[src/rtl/csr_access_controller_if.sv]
// Bundle of the execute-stage request/response handshake and the shared CSR bus.
// master: the controller's view (accepts requests, drives the CSR bus strobes).
// slave:  the environment's view (execute stage plus the OR-combined responders).
interface csr_access_controller_if;
  // execute stage request
  logic        requestValid;
  logic        requestReady;
  logic [2:0]  requestOp;
  logic [11:0] requestAddress;
  logic [31:0] requestRs1Data;
  logic [4:0]  requestZimm;
  // execute stage response
  logic        responseValid;
  logic        responseReady;
  logic [31:0] responseData;
  logic        responseIllegal;
  // CSR register bus
  logic        csrReadEnable;
  logic [11:0] csrReadAddress;
  logic [31:0] csrReadData;
  logic        csrRequestOutput;
  logic        csrWriteEnable;
  logic [11:0] csrWriteAddress;
  logic [31:0] csrWriteData;

  modport master (
    input  requestValid, requestOp, requestAddress, requestRs1Data, requestZimm,
    input  responseReady, csrReadData, csrRequestOutput,
    output requestReady, responseValid, responseData, responseIllegal,
    output csrReadEnable, csrReadAddress, csrWriteEnable, csrWriteAddress, csrWriteData
  );

  modport slave (
    output requestValid, requestOp, requestAddress, requestRs1Data, requestZimm,
    output responseReady, csrReadData, csrRequestOutput,
    input  requestReady, responseValid, responseData, responseIllegal,
    input  csrReadEnable, csrReadAddress, csrWriteEnable, csrWriteAddress, csrWriteData
  );
endinterface

[src/rtl/csr_access_controller.sv]
// Zicsr initiator: runs one CSRRW/S/C(I) read-modify-write per request on the shared CSR bus.
// Latency accept->responseValid: 1 (bad funct3), 2 (no write / illegal after read), 3 (with write).
// One instruction in flight; requestReady only in IDLE, response held until responseReady.
// Ports: clk, rst (async active-low), bus (master modport: request/response handshake + CSR bus).
module csr_access_controller #(
  parameter bit READONLY_CHECK = 1'b1
) (
  input logic                     clk,
  input logic                     rst,
  csr_access_controller_if.master bus
);

  typedef enum logic [1:0] {IDLE, READ, WRITE, RESPOND} state_t;

  state_t      state_q, state_d;
  logic [1:0]  op_q, op_d;            // funct3[1:0]: 01 RW, 10 RS, 11 RC
  logic [11:0] addr_q, addr_d;
  logic [31:0] operand_q, operand_d;
  logic [31:0] old_q, old_d;
  logic        nowrite_q, nowrite_d;
  logic        illegal_q, illegal_d;

  logic [31:0] req_operand;
  logic [31:0] new_value;

  // Immediate forms take the zero-extended zimm instead of rs1.
  assign req_operand = bus.requestOp[2] ? {27'b0, bus.requestZimm} : bus.requestRs1Data;

  always_comb begin
    new_value = operand_q;
    case (op_q)
      2'b10:   new_value = old_q | operand_q;
      2'b11:   new_value = old_q & ~operand_q;
      default: new_value = operand_q;
    endcase
  end

  always_comb begin
    state_d   = state_q;
    op_d      = op_q;
    addr_d    = addr_q;
    operand_d = operand_q;
    old_d     = old_q;
    nowrite_d = nowrite_q;
    illegal_d = illegal_q;

    bus.requestReady    = 1'b0;
    bus.responseValid   = 1'b0;
    bus.responseData    = 32'h0;
    bus.responseIllegal = 1'b0;
    bus.csrReadEnable   = 1'b0;
    bus.csrReadAddress  = 12'h0;
    bus.csrWriteEnable  = 1'b0;
    bus.csrWriteAddress = 12'h0;
    bus.csrWriteData    = 32'h0;

    case (state_q)
      IDLE: begin
        // Gated by rst so every output is low while reset is held.
        bus.requestReady = rst;
        if (bus.requestValid) begin
          op_d      = bus.requestOp[1:0];
          addr_d    = bus.requestAddress;
          operand_d = req_operand;
          old_d     = 32'h0;
          // Set/clear with a zero operand leaves the CSR untouched; RW always writes.
          nowrite_d = (bus.requestOp[1:0] != 2'b01) && (req_operand == 32'h0);
          if (bus.requestOp[1:0] == 2'b00) begin
            illegal_d = 1'b1;
            state_d   = RESPOND;
          end else begin
            illegal_d = 1'b0;
            state_d   = READ;
          end
        end
      end

      READ: begin
        bus.csrReadEnable  = 1'b1;
        bus.csrReadAddress = addr_q;
        old_d              = bus.csrReadData;
        if (!bus.csrRequestOutput) begin
          illegal_d = 1'b1;
          state_d   = RESPOND;
        end else if (nowrite_q) begin
          state_d   = RESPOND;
        end else if (READONLY_CHECK && (addr_q[11:10] == 2'b11)) begin
          illegal_d = 1'b1;
          state_d   = RESPOND;
        end else begin
          state_d   = WRITE;
        end
      end

      WRITE: begin
        bus.csrWriteEnable  = 1'b1;
        bus.csrWriteAddress = addr_q;
        bus.csrWriteData    = new_value;
        state_d             = RESPOND;
      end

      RESPOND: begin
        bus.responseValid   = 1'b1;
        bus.responseData    = illegal_q ? 32'h0 : old_q;
        bus.responseIllegal = illegal_q;
        if (bus.responseReady) state_d = IDLE;
      end

      default: state_d = IDLE;
    endcase
  end

  always_ff @(posedge clk or negedge rst) begin
    if (!rst) begin
      state_q   <= IDLE;
      op_q      <= 2'b00;
      addr_q    <= 12'h0;
      operand_q <= 32'h0;
      old_q     <= 32'h0;
      nowrite_q <= 1'b0;
      illegal_q <= 1'b0;
    end else begin
      state_q   <= state_d;
      op_q      <= op_d;
      addr_q    <= addr_d;
      operand_q <= operand_d;
      old_q     <= old_d;
      nowrite_q <= nowrite_d;
      illegal_q <= illegal_d;
    end
  end

endmodule

[src/flat_wrapper.sv]
// flat-port wrapper written by rule: the top's interface ports become plain ports
module csr_access_controller_flat 
#(
  parameter bit READONLY_CHECK = 1'b1
)
  (clk, rst, bus_requestValid, bus_requestOp, bus_requestAddress, bus_requestRs1Data, bus_requestZimm, bus_responseReady, bus_csrReadData, bus_csrRequestOutput, bus_requestReady, bus_responseValid, bus_responseData, bus_responseIllegal, bus_csrReadEnable, bus_csrReadAddress, bus_csrWriteEnable, bus_csrWriteAddress, bus_csrWriteData);
  csr_access_controller_if bus_i ();
  input logic clk;
  input logic rst;
  input wire logic [$bits(bus_i.requestValid)-1:0] bus_requestValid;
  input wire logic [$bits(bus_i.requestOp)-1:0] bus_requestOp;
  input wire logic [$bits(bus_i.requestAddress)-1:0] bus_requestAddress;
  input wire logic [$bits(bus_i.requestRs1Data)-1:0] bus_requestRs1Data;
  input wire logic [$bits(bus_i.requestZimm)-1:0] bus_requestZimm;
  input wire logic [$bits(bus_i.responseReady)-1:0] bus_responseReady;
  input wire logic [$bits(bus_i.csrReadData)-1:0] bus_csrReadData;
  input wire logic [$bits(bus_i.csrRequestOutput)-1:0] bus_csrRequestOutput;
  output wire logic [$bits(bus_i.requestReady)-1:0] bus_requestReady;
  output wire logic [$bits(bus_i.responseValid)-1:0] bus_responseValid;
  output wire logic [$bits(bus_i.responseData)-1:0] bus_responseData;
  output wire logic [$bits(bus_i.responseIllegal)-1:0] bus_responseIllegal;
  output wire logic [$bits(bus_i.csrReadEnable)-1:0] bus_csrReadEnable;
  output wire logic [$bits(bus_i.csrReadAddress)-1:0] bus_csrReadAddress;
  output wire logic [$bits(bus_i.csrWriteEnable)-1:0] bus_csrWriteEnable;
  output wire logic [$bits(bus_i.csrWriteAddress)-1:0] bus_csrWriteAddress;
  output wire logic [$bits(bus_i.csrWriteData)-1:0] bus_csrWriteData;
  assign bus_i.requestValid = bus_requestValid;
  assign bus_i.requestOp = bus_requestOp;
  assign bus_i.requestAddress = bus_requestAddress;
  assign bus_i.requestRs1Data = bus_requestRs1Data;
  assign bus_i.requestZimm = bus_requestZimm;
  assign bus_i.responseReady = bus_responseReady;
  assign bus_i.csrReadData = bus_csrReadData;
  assign bus_i.csrRequestOutput = bus_csrRequestOutput;
  assign bus_requestReady = bus_i.requestReady;
  assign bus_responseValid = bus_i.responseValid;
  assign bus_responseData = bus_i.responseData;
  assign bus_responseIllegal = bus_i.responseIllegal;
  assign bus_csrReadEnable = bus_i.csrReadEnable;
  assign bus_csrReadAddress = bus_i.csrReadAddress;
  assign bus_csrWriteEnable = bus_i.csrWriteEnable;
  assign bus_csrWriteAddress = bus_i.csrWriteAddress;
  assign bus_csrWriteData = bus_i.csrWriteData;
  csr_access_controller #(.READONLY_CHECK(READONLY_CHECK)) u_core (.clk(clk), .rst(rst), .bus(bus_i));
endmodule
[config.mk]
export PLATFORM = ihp-sg13g2
export DESIGN_NAME = csr_access_controller_flat
export DESIGN_NICKNAME = d
export VERILOG_FILES = /design/src/rtl/csr_access_controller_if.sv /design/src/rtl/csr_access_controller.sv /design/src/flat_wrapper.sv
export SDC_FILE = /design/constraint.sdc
export NUM_CORES = 1
export LEC_CHECK = 0
export BUFFER_PORTS_ARGS = -buffer_cell sg13g2_buf_2
export CORE_ASPECT_RATIO = 1.5
export CORE_MARGIN = 35
export CORE_UTILIZATION = 45
export DETAILED_ROUTE_END_ITERATION = 7
export PLACE_DENSITY = 0.76
export SKIP_LAST_GASP = 1
export SYNTH_ARGS = -nofsm -noshare
export SYNTH_HDL_FRONTEND = slang
export SYNTH_SLANG_ARGS = --single-unit
[constraint.sdc]
create_clock -name clk -period 1.2 [get_ports clk]
set_clock_uncertainty 0.2 [all_clocks]
set_input_delay 0.18 -clock clk [delete_from_list [all_inputs] [get_ports clk]]
set_output_delay 0.18 -clock clk [all_outputs]
set_load 0.1 [all_outputs]
==> results of run 1 <==
==> registers in the layout (all words and copies together), names as in the netlist <==
| signal | cells |
|---|---|
| u_core.old_q | 32 |
| u_core.addr_q | 12 |
| u_core.state_q | 2 |
| u_core.op_q | 2 |
| u_core.illegal_q | 1 |
| u_core.operand_q | 32 |
| u_core.nowrite_q | 1 |
==> worst paths after layout <==
check	slack [ns]	end	start	cells after the start
max in group asynchronous	0	u_core.old_q[29]	rst	5
hold reg to reg	0.11	u_core.operand_q[13]	u_core.operand_q[13]	2
setup / recovery	-0.42	bus_csrWriteData[19]	u_core.op_q[1]	7
hold / removal	0.07	u_core.operand_q[21]	rst	2
setup reg to reg	-0.31	u_core.operand_q[15]	u_core.state_q[0]	9
min in group clk	0.11	u_core.operand_q[13]	u_core.operand_q[13]	2
==> cell usage in the layout (no fill, tap or decap), drive strengths merged <==
master	n
buf	313
dlygate4sd3	85
dfrbpq	82
a22oi	67
and2	60
inv	50
nor2b	38
nand2	37
o21ai	35
nor2	35
nand2b	30
mux2	14
nor4	9
a21oi	6
nand4	2
and4	2
nand3b	1
nand3	1
==> metrics by stage <==
| step | worst slack, ns | utilization [%] | area, um^2 | total power [mW] |
|---|---|---|---|---|
| after global placement | -0.00483 | 78.7 | 13600 | 14.5 |
| after detailed placement | -0.0461 | 78.7 | 13600 | 14.9 |
| after CTS | -0.360 | 93.9 | 16200 | 18.7 |
| after floorplan | -0.204 | - | 8340 | 10.7 |
| after global routing | -0.473 | 96.4 | 16700 | 20.8 |
| final | -0.425 | 96.4 | 16700 | 20.5 |
==> timing repair <==
action                                  in CTS  in global routing
gates cloned                                 0                  0
endpoints found under the setup margin     140                174
setup buffers                               19                 10
resized for setup                           49                 52
hold endpoints to repair                    81                  1
hold buffers                                84                  1
pin swaps                                   19                 41
==> cell families (layout without fill, tap and decap cells) <==
kind of cell | count (synthesis) | count (layout) | synth area share (%)
DFF | 82 | 82 | 49.7
and+or+nand+nor | 215 | 215 | 23.1
AOI/OAI and AO/OA | 108 | 108 | 13.6
muxes | 14 | 14 | 3.14
buffers and inverters | 76 | 448 | 10.5
==> per-layer routing <==
| layer | GRT usage (%) | vias to the layer above | wire, um |
|---|---|---|---|
| Metal4 | 3.60 | 37 | 8600 |
| Metal5 | 0 | - | 227 |
| Metal3 | 16.9 | 800 | 17800 |
| Metal1 | - | 2469 | - |
| Metal2 | 33.7 | 3265 | 20900 |
==> power by group through the flow <==
stage / Sequential (mW) / Clock [mW] / Combinational (mW)
3_3_place_gp: 5.86 / 0 / 8.67
6_report: 6.17 / 3.18 / 11.1
4_1_cts: 5.96 / 3.00 / 9.76
5_1_grt: 6.21 / 3.24 / 11.4
3_5_place_dp: 5.96 / 0 / 8.94
2_1_floorplan: 5.68 / 0 / 4.97
==> worst register-to-register path: stages (launching register included) <==
cell and delay [ns]:
dfrbpq_2 0.21, buf_2 0.11, buf_8 0.08, nor2_2 0.08, buf_2 0.10, nand2_2 0.09, buf_4 0.11, buf_8 0.09
buf_4 0.09, o21ai_1 0.17
==> final cells by class <==
class                           count  area (um^2)  share of cell area (%)
Clock inverter                     14         76.2                   0.457
Inverter                           36          201                    1.21
Timing Repair Buffer              381         8150                    48.9
Clock buffer                       17          749                    4.49
Sequential cell                    82         4020                    24.1
Multi-Input combinational cell    337         3470                    20.8
==> results.json, run 1 <==
{
  "status": "complete, but fails checks",
  "violations": "max-fanout violations, negative setup slack",
  "num_tap_cells": 0,
  "setup_tns_ns": -47.51,
  "rsz0062_at_grt": "true",
  "cp_data_arrival_time_ns": 1.24,
  "cts_tree": "built",
  "cts.sinks": 82,
  "crit_slowest_cell": "dfrbpq_2",
  "period_share_pct": 135,
  "yosys_warnings": 1,
  "wl_um": 47500,
  "areaGrowthSynthToFinish_pct": 106,
  "place_inst": 727,
  "nets": 944,
  "max-slew-margin-rel_pct": 86.3,
  "hold_violations": 0,
  "yosysTopAreaCellShare_pct": 49.7,
  "ys_seq_area_share_pct": 49.7,
  "p_sw_share_pct": 38.9,
  "track_usage_pct": 13.0,
  "yosys-top-cells-count": "dfrbpq_1, a22oi_1, and2_1",
  "worstHoldPathType": "in2async",
  "synthTopCellsByArea": "dfrbpq_1, a22oi_1, and2_1",
  "fin_cells": 867,
  "drive_gt1_share_pct": 44.6,
  "vdd_drop_max_mv": 16.8,
  "cts_root_buf": "buf_8",
  "coreArea_mm2": 0.0173,
  "crit_top_cell": "buf_16",
  "synth_ff_type": "dfrbpq_1",
  "cts-buffers-inserted": 17,
  "grt_start_max_net_pins": 17,
  "placementRows": 42,
  "htreeDepth": 4,
  "crit_path_end_kind": "output port",
  "overflow": 0,
  "startpoint_type": "register",
  "io_buffers": 181,
  "yosysMostFrequentCell": "dfrbpq_1",
  "ys_types": 24,
  "drv_fanout": 1,
  "share_comb_of_total_power_pct": 54.3,
  "synth_nets": 584,
  "place_congestion": 0.582,
  "insertion_delay_ns": 0.30,
  "setup_viol": 179,
  "worst_pin_slew_ns": 0.343,
  "die-area_mm2": 0.0420,
  "worst_slack_ns": -0.425,
  "vias": 6571,
  "fin_crit_ns": 1.62,
  "fill_cells": 210,
  "grt_pass1_vias": 5942,
  "syn_area_mm2": 0.00808,
  "route.detailed.drc": 0,
  "synth.avg_cell_area_um2": 16.3,
  "initialDrtViolationCount": 997,
  "crit_chain": "nand2_2 > buf_8 > buf_16 > buf_16 > a22oi_1 > nor2_2 > buf_16",
  "synth_cells": 495,
  "dp_hpwl_um": 24300,
  "die_w_um": 179,
  "worstSetupPathType": "reg2out",
  "hold_ws_ns": 0.0678,
  "num_antenna_cells": 0,
  "crit_required_ns": 0.82,
  "final_max_slew_viol_count": 0,
  "ios": 182,
  "clk_path_buf_depth": 2,
  "viasPerCell": 7.58,
  "drtAntennaViolNets": 0,
  "grt_antenna_before_repair": 0,
  "first_pass_iters": 5,
  "critPathBufInv": 4,
  "maxCapViolCount": 0,
  "critPathMaxFanout": 8,
  "seqPwrFrac_pct": 30.2,
  "ys_ff_latch": 82,
  "internal_power_mw": 12.5,
  "grt_pass1_wl_um": 56700,
  "crit_family": "buffers and inverters",
  "start_util_pct": 46.7,
  "p_clk_share_pct": 15.5,
  "leakagePower_nw": 362,
  "fmax_mhz": 616,
  "chipHeight_um": 234,
  "max_stage_delay_ns": 0.21,
  "cts.reportedPaths.clkPinSlew_ns": 0.03,
  "power_switching_mw": 7.97,
  "wl_per_cell_um": 54.8,
  "synth_top_area_cell": "dfrbpq_1",
  "power_density_mw_per_mm2": 1230
}
(Power assumes the default switching activity.)
==> run 2, diff against run 1 <==
--- a/config.mk
+++ b/config.mk
@@ -6,11 +6,14 @@
 export NUM_CORES = 1
 export LEC_CHECK = 0
 export BUFFER_PORTS_ARGS = -buffer_cell sg13g2_buf_2
+export CELL_PAD_IN_SITES_DETAIL_PLACEMENT = 1
+export CELL_PAD_IN_SITES_GLOBAL_PLACEMENT = 1
 export CORE_ASPECT_RATIO = 1.5
 export CORE_MARGIN = 35
-export CORE_UTILIZATION = 45
+export CORE_UTILIZATION = 39
 export DETAILED_ROUTE_END_ITERATION = 7
-export PLACE_DENSITY = 0.76
+export HOLD_SLACK_MARGIN = 0.08
+export PLACE_DENSITY = 0.84
 export SKIP_LAST_GASP = 1
 export SYNTH_ARGS = -nofsm -noshare
 export SYNTH_HDL_FRONTEND = slang
==> results.json, run 2 <==
{
  "cts-buffers-inserted": 17,
  "synth_top_area_cell": "dfrbpq_1",
  "synth_nets": 584,
  "ys_ff_latch": 82,
  "yosys-top-cells-count": "dfrbpq_1, a22oi_1, and2_1",
  "cts_setup_buffers": 24,
  "ys_types": 24,
  "place_congestion": 0.573,
  "die_w_um": 188,
  "synth_cells": 495,
  "chipHeight_um": 246,
  "synth_ff_type": "dfrbpq_1",
  "start_util_pct": 40.6,
  "yosys_warnings": 1,
  "cts.sinks": 82,
  "ios": 182,
  "placementRows": 45,
  "status": "aborted with a tool error",
  "io_buffers": 181,
  "syn_area_mm2": 0.00808,
  "error_line": "[ERROR DPL-0033] detailed placement checks failed during check placement.",
  "cts-hold-fix-buffers": 90,
  "dp_hpwl_um": 26600,
  "failed_stage": "clock tree synthesis",
  "clk_path_buf_depth": 2,
  "placed_area_mm2": 0.0136,
  "yosysTopAreaCellShare_pct": 49.7,
  "ys_seq_area_share_pct": 49.7,
  "cts_root_buf": "buf_8",
  "synth.avg_cell_area_um2": 16.3,
  "yosysMostFrequentCell": "dfrbpq_1",
  "cts_resized": 80,
  "synthTopCellsByArea": "dfrbpq_1, a22oi_1, and2_1",
  "htreeDepth": 4
}
==> run 2: cells by family after synthesis <==
family | after synthesis | share of synthesized area, %
buffers and inverters | 76 | 10.5
multiplexers | 14 | 3.14
AND/OR/NAND/NOR | 215 | 23.1
flip-flops | 82 | 49.7
AO/OA/AOI/OAI | 108 | 13.6
==> run 2: per-stage QoR <==
step	setup TNS (ns)	setup WS (ns)	utilization, %	cells	hold WS, ns
detailed placement	-5.08	-0.131	68.2	724	0.0958
global placement	-0.0124	-0.0124	68.2	724	0.0841
floorplan	-10.96	-0.204	-	495	0.0588
==> run 3, diff against run 2 <==
--- a/config.mk
+++ b/config.mk
@@ -6,14 +6,10 @@
 export NUM_CORES = 1
 export LEC_CHECK = 0
 export BUFFER_PORTS_ARGS = -buffer_cell sg13g2_buf_2
-export CELL_PAD_IN_SITES_DETAIL_PLACEMENT = 1
-export CELL_PAD_IN_SITES_GLOBAL_PLACEMENT = 1
-export CORE_ASPECT_RATIO = 1.5
 export CORE_MARGIN = 35
-export CORE_UTILIZATION = 39
+export CORE_UTILIZATION = 30
 export DETAILED_ROUTE_END_ITERATION = 7
-export HOLD_SLACK_MARGIN = 0.08
-export PLACE_DENSITY = 0.84
+export PLACE_DENSITY_LB_ADDON = 0.15
 export SKIP_LAST_GASP = 1
 export SYNTH_ARGS = -nofsm -noshare
 export SYNTH_HDL_FRONTEND = slang
==> results.json, run 3 (synthesized netlist as in run 1, its figures left out) <==
{
  "vdd_drop_max_mv": 21.3,
  "cts_root_buf": "buf_8",
  "crit_path_end_kind": "output port",
  "final_area_mm2": 0.0169,
  "initialDrtViolationCount": 238,
  "cts-buffers-inserted": 17,
  "clk_path_buf_depth": 2,
  "num_tap_cells": 0,
  "vias": 4700,
  "io_buffers": 181,
  "overflow": 0,
  "die-area_mm2": 0.0548,
  "status": "complete, but fails checks",
  "first_pass_iters": 4,
  "setup_viol": 128,
  "die_w_um": 234,
  "use_metal4_pct": 0.0468,
  "use_metal3_pct": 11.1,
  "max-slew-margin-rel_pct": 91.0,
  "worst_slack_ns": -0.319,
  "grt_pass1_wl_um": 40500,
  "num_antenna_cells": 0,
  "place_congestion": 0.572,
  "r2r_slack_ns": -0.05,
  "hold_violations": 0,
  "start_util_pct": 31.1,
  "use_metal2_pct": 16.0,
  "chipHeight_um": 234,
  "multi_input_area_mm2": 0.00350,
  "grt_start_max_net_pins": 17,
  "route.detailed.drc": 0,
  "cp_data_arrival_time_ns": 1.14,
  "placementRows": 42,
  "fmax_mhz": 658,
  "cts.sinks": 82,
  "nets": 946,
  "leakagePower_nw": 834,
  "track_usage_pct": 6.68,
  "violations": "max-fanout violations, negative setup slack",
  "worstHoldPathType": "in2async",
  "hold_ws_ns": 0.0376,
  "critPathMaxFanout": 8,
  "coreArea_mm2": 0.0260,
  "dp_hpwl_um": 23000,
  "htreeDepth": 4,
  "viasPerCell": 5.41,
  "mostFrequentLayoutCells": "buf_16, buf_2, dlygate4sd3_1",
  "areaGrowthSynthToFinish_pct": 109,
  "cts_tree": "built",
  "crit_required_ns": 0.82,
  "worst_pin_slew_ns": 0.225,
  "period_share_pct": 127,
  "drive_gt1_share_pct": 42.8,
  "rsz0062_at_grt": "true",
  "seqCellArea_mm2": 0.00402,
  "maxCapViolCount": 0,
  "fill_cells": 1166,
  "grt_antenna_before_repair": 0,
  "drv_fanout": 1,
  "grt_pass1_vias": 4965,
  "layout_commonest_cell": "buf_16",
  "ios": 182,
  "startpoint_type": "register",
  "placed_area_mm2": 0.0138,
  "wl_um": 28600,
  "top_usage_layer": "Metal2",
  "drtAntennaViolNets": 0,
  "power_density_mw_per_mm2": 1140,
  "cts.reportedPaths.clkPinSlew_ns": 0.03,
  "wl_per_cell_um": 32.9,
  "final_max_slew_viol_count": 0,
  "worstSetupPathType": "reg2out",
  "reg_top3": "u_core.old_q (32), u_core.operand_q (32), u_core.addr_q (12)",
  "insertion_delay_ns": 0.29,
  "fin_crit_ns": 1.52
}
## run 3: stage by stage
stage / util, % / TNS, ns / setup slack [ns] / power (mW) / std cells
6_report: 65.1 / -26.16 / -0.319 / 19.4 / 869
5_1_grt: 65.1 / -34.51 / -0.384 / 20.1 / 869
4_1_cts: 63.8 / -27.70 / -0.347 / 19.1 / 862
3_5_place_dp: 52.9 / -0.668 / -0.0402 / 15.0 / 732
3_3_place_gp: 52.9 / -0.0395 / -0.0395 / 14.9 / 732
2_1_floorplan: - / -10.96 / -0.204 / 10.7 / 495
## run 3: path summary, 6_finish.rpt
kind | start | cells past startpoint | end
setup reg to reg | u_core.state_q[0] | 7 | u_core.addr_q[4]
hold reg to reg | u_core.operand_q[29] | 2 | u_core.operand_q[29]
setup / recovery | u_core.state_q[0] | 6 | bus_responseData[3]
min in group clk | bus_requestRs1Data[4] | 4 | u_core.operand_q[4]
max in group asynchronous | rst | 3 | u_core.operand_q[18]
hold / removal | rst | 2 | u_core.old_q[5]
## run 3: worst max-delay path: stages, from the launching register on
cell and delay, ns:
dfrbpq_2 0.20, and2_2 0.12, and2_2 0.13, buf_8 0.10, buf_2 0.08, and2_2 0.12, buf_16 0.09
## run 3: what timing repair did
item / 4_1_cts / 5_1_grt
endpoints found under the hold margin: 82 / 1
gates resized for setup: 41 / 40
cloned: 0 / 0
setup buffers: 14 / 13
setup endpoints to repair: 101 / 164
hold buffers: 86 / 1
pin swaps: 42 / 21
## run 3: power breakdown
part | switching, mW | total, mW | internal [mW]
combinational | 5.04 | 10.5 | 5.48
sequential | 0.558 | 5.87 | 5.32
clock | 0.933 | 2.96 | 2.03
## run 3: layout make-up
type                       count  share of cell area [%]
sequential                    82                    23.8
clock inverter                14                   0.451
timing repair buffer         383                    49.4
clock buffer                  17                    4.43
multi-input combinational    337                    20.7
inverter                      36                    1.23
## run 3: layer usage
layer   wire length, um  vias up
Metal5                0        -
Metal4              436        0
Metal3            13000       89
Metal2            15100     2147
Metal1                -     2464
==> run 4, diff against run 3 <==
--- a/config.mk
+++ b/config.mk
@@ -10,6 +10,7 @@
 export CORE_UTILIZATION = 30
 export DETAILED_ROUTE_END_ITERATION = 7
 export PLACE_DENSITY_LB_ADDON = 0.15
+export RECOVER_POWER = 25
 export SKIP_LAST_GASP = 1
 export SYNTH_ARGS = -nofsm -noshare
 export SYNTH_HDL_FRONTEND = slang
==> results.json, run 4 (synthesized netlist as in run 1, its figures left out) <==
{
  "leakagePower_nw": 834,
  "place_congestion": 0.572,
  "ios": 182,
  "fin_crit_ns": 1.52,
  "place_inst": 732,
  "drive_gt1_share_pct": 42.2,
  "holdPathStages": 4,
  "critPathMaxFanout": 8,
  "mostFrequentLayoutCells": "buf_16, buf_2, dlygate4sd3_1",
  "die_w_um": 234,
  "drv_fanout": 1,
  "start_util_pct": 31.1,
  "grt_antenna_before_repair": 0,
  "violations": "max-fanout violations, negative setup slack",
  "viasPerCell": 5.41,
  "cts-buffers-inserted": 17,
  "wl_metal4_um": 594,
  "overflow": 0,
  "initialDrtViolationCount": 251,
  "num_antenna_cells": 0,
  "vdd_drop_max_mv": 21.2,
  "nets": 946,
  "num_tap_cells": 0,
  "cts_tree": "built",
  "vias": 4704,
  "status": "complete, but fails checks",
  "track_usage_pct": 6.68,
  "r2r_cells": 7,
  "maxCapViolCount": 0,
  "metal3WireLength_um": 13000,
  "rsz0062_at_grt": "true",
  "first_pass_iters": 4,
  "final_max_slew_viol_count": 0,
  "worst_pin_slew_ns": 0.250,
  "wl_um": 28600,
  "worstHoldPathType": "in2reg",
  "total_power_mw": 19.3,
  "die-area_mm2": 0.0548,
  "final_area_mm2": 0.0169,
  "cts.reportedPaths.clkPinSlew_ns": 0.03,
  "clk_path_buf_depth": 2,
  "multi_input_area_mm2": 0.00350,
  "io_buffers": 181,
  "dp_hpwl_um": 23000,
  "grt_start_max_net_pins": 17,
  "areaGrowthSynthToFinish_pct": 109,
  "setup_viol": 129,
  "coreArea_mm2": 0.0260,
  "placed_area_mm2": 0.0138,
  "layout_commonest_cell": "buf_16",
  "crit_path_end_kind": "output port",
  "max-slew-margin-rel_pct": 90.0,
  "fin_cells": 869,
  "startpoint_type": "register",
  "seqCellArea_mm2": 0.00402,
  "route.detailed.drc": 0,
  "htreeDepth": 4,
  "chipHeight_um": 234,
  "cts_root_buf": "buf_8",
  "grt_pass1_vias": 4965,
  "fill_cells": 1168,
  "fmax_mhz": 659,
  "insertion_delay_ns": 0.29,
  "hold_violations": 0,
  "reg_top3": "u_core.old_q (32), u_core.operand_q (32), u_core.addr_q (12)",
  "power_density_mw_per_mm2": 1150,
  "cp_data_arrival_time_ns": 1.14,
  "crit_required_ns": 0.82,
  "placementRows": 42,
  "period_share_pct": 126,
  "drtAntennaViolNets": 0,
  "grt_pass1_wl_um": 40500,
  "cts.sinks": 82,
  "wl_per_cell_um": 32.9,
  "r2r_slack_ns": -0.05,
  "worst_slack_ns": -0.316,
  "metal2Wirelength_um": 15000,
  "worstSetupPathType": "reg2out"
}
==> run 4: changes by cell type in the layout (fill, tap and decap cells not counted) <==
| cell | change |
|---|---|
| buf_2 | -2 |
| buf_1 | +5 |
| buf_4 | -3 |
==> run 4: stage by stage <==
stage,hold WS [ns],util (%),setup TNS [ns],worst slack [ns]
2_1_floorplan,0.0588,-,-10.96,-0.204
3_3_place_gp,0.0878,52.9,-0.0395,-0.0395
3_5_place_dp,0.0883,52.9,-0.668,-0.0402
4_1_cts,0.0193,63.8,-27.70,-0.347
5_1_grt,0.0351,65.0,-34.51,-0.384
6_report,0.0403,65.0,-26.07,-0.316
==> run 4: area by class of cell <==
cell class	instances	share of cell area (%)
Sequential cell	82	23.8
Inverter	36	1.24
Timing Repair Buffer	383	49.3
Clock buffer	17	4.44
Multi-Input combinational cell	337	20.7
Clock inverter	14	0.451
==> run 4: routing by layer <==
metal / up-vias / global-route usage (%) / share of wire [%]
Metal1: 2468 / - / -
Metal2: 2128 / 16.0 / 52
Metal3: 104 / 11.1 / 45
Metal4: 4 / 0.0468 / 2.1
Metal5: - / 0 / 0.059
==> run 4: report_power, final <==
group          switching (mW)  internal (mW)
Clock                   0.932           2.03
Sequential              0.560           5.32
Combinational            5.03           5.47
Total                    6.52           12.8
==> run 4: what timing repair did <==
action | in CTS | in global routing
setup buffers | 14 | 13
pin swaps | 42 | 21
endpoints found under the setup margin | 101 | 164
hold buffers | 86 | 1
resized for setup | 41 | 40
hold endpoints to repair | 82 | 1
==> run 4: critical path, stage by stage, from the launching register on <==
cell and delay, ns:
dfrbpq_2 0.20, and2_2 0.12, and2_2 0.13, buf_8 0.10
buf_2 0.08, and2_2 0.12, buf_16 0.09
==> run 4: worst paths after layout <==
check,start,to
worst max-delay path,u_core.state_q[0],bus_responseData[3]
worst min-delay path,bus_requestRs1Data[4],u_core.operand_q[4]
worst max register to register,u_core.state_q[0],u_core.addr_q[7]
worst min register to register,u_core.operand_q[29],u_core.operand_q[29]
max in group asynchronous,rst,u_core.operand_q[27]
min in group asynchronous,rst,u_core.old_q[5]
